<file path="src/rtl/mmio_io_hub.sv">
// Memory-mapped I/O hub: CPU clock-enable, hex/control registers, button debounce, run latch.
// Optional MMIO_HEX_DECODE_EN registers a 7-segment decode of the digits onto seg.
module mmio_io_hub #(
    parameter int                  ADDR_W      = 16,
    parameter int                  DATA_W      = 32,
    parameter int                  NUM_DIGITS  = 4,
    parameter int                  NUM_BUTTONS = 3,
    parameter logic [ADDR_W-1:0]   HEX_ADDR    = 16'hFFFF,
    parameter logic [ADDR_W-1:0]   CTRL_ADDR   = 16'hFFFE,
    parameter int                  DIV         = 4,
    parameter int                  DEBOUNCE    = 16
) (
    input  logic                     clock,
    input  logic                     Rst,
    input  logic [ADDR_W-1:0]        address,
    input  logic [DATA_W-1:0]        data,
    input  logic                     wren,
    output logic                     cpu_en,
    output logic [DATA_W-1:0]        rdata,
    output logic                     hit,
    output logic [4*NUM_DIGITS-1:0]  digits,
    output logic [7*NUM_DIGITS-1:0]  seg,
    input  logic [NUM_BUTTONS-1:0]   buttons,
    output logic [NUM_BUTTONS-1:0]   btn_state,
    output logic [NUM_BUTTONS-1:0]   btn_press,
    output logic                     cpu_nrst
);
    localparam int PW = (DIV > 1) ? $clog2(DIV) : 1;
    localparam int CW = (DEBOUNCE > 1) ? $clog2(DEBOUNCE) : 1;

    logic [PW-1:0]             pres_q, pres_d;
    logic                      cpu_en_q;
    logic [DATA_W-1:0]         rdata_q, rdata_d;
    logic                      hit_q, hit_d;
    logic [4*NUM_DIGITS-1:0]   digits_q;
    logic [NUM_DIGITS-1:0]     blank_q;
    logic [NUM_BUTTONS-1:0]    sync1_q, sync2_q, pressed;
    logic [NUM_BUTTONS-1:0]    btn_state_q, btn_press_q, flip;
    logic                      cpu_nrst_q;
    logic                      we;
    logic                      unused_data;

    assign unused_data = ^data;

    // cpu_en is registered, so it is computed from the count the prescaler is about to hold
    assign pres_d = (pres_q == PW'(DIV - 1)) ? '0 : pres_q + 1'b1;
    assign we     = wren & cpu_en_q;
    assign pressed = ~sync2_q;

    always_comb begin
        rdata_d = '0;
        hit_d   = 1'b0;
        if (address == HEX_ADDR) begin
            rdata_d[4*NUM_DIGITS-1:0] = digits_q;
            hit_d = 1'b1;
        end else if (address == CTRL_ADDR) begin
            rdata_d[NUM_DIGITS+NUM_BUTTONS:0] = {cpu_nrst_q, btn_state_q, blank_q};
            hit_d = 1'b1;
        end
    end

    always_ff @(posedge clock) begin
        if (Rst) begin
            pres_q      <= '0;
            cpu_en_q    <= 1'b0;
            rdata_q     <= '0;
            hit_q       <= 1'b0;
            digits_q    <= '0;
            blank_q     <= '0;
            sync1_q     <= '1;
            sync2_q     <= '1;
            btn_state_q <= '0;
            btn_press_q <= '0;
            cpu_nrst_q  <= 1'b0;
        end else begin
            pres_q      <= pres_d;
            cpu_en_q    <= (pres_d == PW'(DIV - 1));
            rdata_q     <= rdata_d;
            hit_q       <= hit_d;
            if (we && address == HEX_ADDR)
                digits_q <= data[4*NUM_DIGITS-1:0];
            if (we && address == CTRL_ADDR)
                blank_q <= data[NUM_DIGITS-1:0];
            sync1_q     <= buttons;
            sync2_q     <= sync1_q;
            btn_state_q <= btn_state_q ^ flip;
            btn_press_q <= flip & ~btn_state_q;
            // halt has priority over run when both are accepted together
            if (btn_press_q[1])
                cpu_nrst_q <= 1'b0;
            else if (btn_press_q[0])
                cpu_nrst_q <= 1'b1;
        end
    end

    genvar gi;
    generate
        for (gi = 0; gi < NUM_BUTTONS; gi++) begin : g_db
            logic [CW-1:0] cnt_q;
            logic          differ;
            assign differ   = pressed[gi] != btn_state_q[gi];
            assign flip[gi] = differ && (cnt_q == CW'(DEBOUNCE - 1));
            always_ff @(posedge clock) begin
                if (Rst)
                    cnt_q <= '0;
                else if (differ && !flip[gi])
                    cnt_q <= cnt_q + 1'b1;
                else
                    cnt_q <= '0;
            end
        end
    endgenerate

`ifdef MMIO_HEX_DECODE_EN
    function automatic logic [6:0] hex7(input logic [3:0] v);
        case (v)
            4'h0: hex7 = 7'b1000000;
            4'h1: hex7 = 7'b1111001;
            4'h2: hex7 = 7'b0100100;
            4'h3: hex7 = 7'b0110000;
            4'h4: hex7 = 7'b0011001;
            4'h5: hex7 = 7'b0010010;
            4'h6: hex7 = 7'b0000010;
            4'h7: hex7 = 7'b1111000;
            4'h8: hex7 = 7'b0000000;
            4'h9: hex7 = 7'b0010000;
            4'hA: hex7 = 7'b0001000;
            4'hB: hex7 = 7'b0000011;
            4'hC: hex7 = 7'b1000110;
            4'hD: hex7 = 7'b0100001;
            4'hE: hex7 = 7'b0000110;
            default: hex7 = 7'b0001110;
        endcase
    endfunction

    logic [7*NUM_DIGITS-1:0] seg_q, seg_d;

    generate
        for (gi = 0; gi < NUM_DIGITS; gi++) begin : g_seg
            assign seg_d[7*gi +: 7] = blank_q[gi] ? 7'b1111111 : hex7(digits_q[4*gi +: 4]);
        end
    endgenerate

    always_ff @(posedge clock) begin
        if (Rst)
            seg_q <= '1;
        else
            seg_q <= seg_d;
    end

    assign seg = seg_q;
`else
    assign seg = '1;
`endif

    assign cpu_en    = cpu_en_q;
    assign rdata     = rdata_q;
    assign hit       = hit_q;
    assign digits    = digits_q;
    assign btn_state = btn_state_q;
    assign btn_press = btn_press_q;
    assign cpu_nrst  = cpu_nrst_q;
endmodule

</file>
<file path="config.mk">
export PLATFORM = asap7
export DESIGN_NAME = mmio_io_hub
export DESIGN_NICKNAME = d
export VERILOG_FILES = /design/src/rtl/mmio_io_hub.sv
export SDC_FILE = /design/constraint.sdc
export NUM_CORES = 1
export LEC_CHECK = 0
export BUFFER_PORTS_ARGS = -buffer_cell BUFx4_ASAP7_75t_R
export CORE_MARGIN = 1
export CORE_UTILIZATION = 25
export CORNER = BC
export DETAILED_ROUTE_END_ITERATION = 7
export SKIP_CTS_REPAIR_TIMING = 1
export SLEW_MARGIN = 40
export SYNTH_ARGS = -nofsm -noshare
export SYNTH_HDL_FRONTEND = slang
export SYNTH_SLANG_ARGS = --single-unit
</file>
<file path="constraint.sdc">
# times in ps, capacitances in fF
create_clock -name clock -period 200 [get_ports clock]
set_input_delay 10 -clock clock [delete_from_list [all_inputs] [get_ports clock]]
set_output_delay 10 -clock clock [all_outputs]
set_load 10 [all_outputs]
</file>
==> impl_metrics.yaml <==
timing:
  finalClockSkew_ps: 2.25
  max_slew_margin: 0.826
  fin_crit_ps: 147
  hold_viol: 0
  setup-tns-final_ps: 0
  finalCritPeriodShare: 0.733
  maxSlewViolCount: 0
  whs_ps: 2.21
  setup_violations: 0
  rsz0062_at_grt: "false"
  worstMarginPinSlew_ps: 55.8
  clock.fmax_ghz: 6.82
final_layout:
  nets: 479
  area_delta_synth_final_pct: 35.0
  drive_gt1_frac: 0.434
  final_cells: 519
  diodes: 0
  fin_area_um2: 52.4
routing:
  wl_per_cell_um: 1.53
  ant_nets: 0
  routed.top_layer: "M5"
  wl_m3_um: 367
  remaining_drc_errors: 0
  drt_iter0_drc: 43
  wl_m2_um: 280
  routed_wl_um: 796
  first_pass_iters: 4
  vias_per_cell: 5.25
  num_vias: 2724
  m4_wirelength_um: 87
critical_path:
  critPathLaunchType: "register"
  slowest_stage: "DFFHQNx1"
  arrival_ps: 137
  reg2reg_depth: 5
  worst-path-max-fanout: 4
  critPathMaxStageDelay_ps: 49
  path_cells: "INVx1 -> BUFx4"
  critPathRequiredTime_ps: 190
  cp-end-kind: "output port"
  crit_type: "register to output port"
grt:
  grt_max_degree: 44
  grt_first_pass_wirelength_um: 1230
  grt_pass1_vias: 2550
  grt.total_usage: 0.0466
  overflow: 0
worst_hold_path:
  hold_depth: 3
  min_path_type: "input port to register"
synth:
  synth_seq_cells: 65
  synth-warning-count: 1
  dominantRegCellSynth: "DFFHQNx1"
  yosys-top-cells-area: "DFFHQNx1 (49%), BUFx2 (9.4%), OA211x2 (7.2%)"
  synth_top_area_cell: "DFFHQNx1"
  synth_top_area_share: 0.489
  synth_most_common_cell: "DFFHQNx1"
  ys_async_sr_fraction: 0
  syn_inst: 305
  synth.avg_cell_area_um2: 0.127
  synth_cell_types: 24
  syn_area_um2: 38.8
  synth.top_cells.by_count: "DFFHQNx1 (65), INVx1 (51), BUFx2 (50)"
  yosysSeqAreaShare: 0.489
power_and_ir_drop:
  power_density_nw_per_um2: 20200
  ir_drop_uv: 4770
  leakagePower_nw: 33.4
run:
  maxCapViolations: 0
place:
  place_area_um2: 47.4
  placedCellCount: 464
  dp_hpwl_um: 605
  gp_congestion: 0.544
  port_buffers: 78
clock_network:
  clock-sinks: 65
  cts_tree: "done"
  cts_root_buf: "BUFx4"
  clk_pin_slew_ps: 15
  h-tree-depth: 3
  cts_buffer_depth: 2
  clock_latency_ps: 45
  numCtsBuffers: 9
floorplanning:
  fp-row-count: 45
  dieArea_um2: 209
  ios: 139
  die_w_um: 14.5
  initial_core_util: 0.257
  core_region_area_um2: 151
  die_h_um: 14.5
outcome:
  status: "finished, final reports clean"
registers in the layout, summed over array words and instances, names as in the netlist, 3 cells and up:
register,flops
sync2_q,3
rdata,16
digits,16
sync1_q,3
g_db.cnt_q,12
blank_q,4
btn_state,3
btn_press,3
worst max-delay path: cells and delay by family, from the launching register on:
kind / cells / cell delay [ps]
buffers and inverters: 2 / 40
flip-flops: 1 / 49
report_power, final:
group / total (mW) / internal [mW] / switching, mW
registers: 0.497 / 0.493 / 0.00357
clock network: 0.428 / 0.259 / 0.169
logic: 0.135 / 0.0454 / 0.0898
logic make-up after synthesis:
kind of cell,after synthesis,share of synthesized area
other cells,2,0.00226
buf+inv,106,0.166
compound gates,55,0.149
simple gates,70,0.165
xor+xnor,7,0.0289
flops,65,0.489
stage by stage:
step	utilization	power (mW)	worst slack [ps]
after floorplan	-	0.622	17.8
after global placement	0.314	0.631	43.3
after detailed placement	0.314	0.632	44.1
after CTS	0.328	1.05	52.0
after global routing	0.347	1.09	46.1
final	0.347	1.06	53.5
placed cells by master, fill, tap and decap left out, types with 3 or more instances in the layout:
cell type / count
AND4x1: 7
AO21x1: 25
BUFx12: 4
DFFHQNx1: 65
NAND2x1: 8
OR2x2: 6
NOR2x1: 5
OR3x1: 6
AND3x1: 24
BUFx2: 41
TIEHIx1: 28
BUFx4: 87
XOR2x2: 4
TIELOx1: 16
INVx1: 51
OA211x2: 24
BUFx3: 3
OAI22x1: 3
AND2x2: 10
XNOR2x2: 3
OAI21x1: 3
layout make-up:
class                   instances  area (um^2)
multi-input cells             132         13.3
clock buffers                  15         2.04
repair buffers                122         11.3
tie cells                      44         1.92
inverters                      51         2.23
well taps                      90         2.62
flip-flops and latches         65         19.0
fillers                       702         98.5
path summary, 6_finish.rpt:
kind                                   start           end  slack (ps)
worst min-delay path                 data[2]     digits[2]           2
worst max register to register        cpu_en    digits[14]          54
worst max-delay path            btn_state[0]  btn_state[0]          53
worst min register to register    sync1_q[0]    sync2_q[0]          29
per-layer routing:
metal | GRT usage | up-vias
M6 | 0 | 0
M7 | 0 | -
M5 | 0.0250 | 0
M3 | 0.0897 | 190
M2 | 0.0881 | 1317
M4 | 0.0270 | 80
M1 | - | 1137
Note: power is estimated with default switching activity, not from simulation.
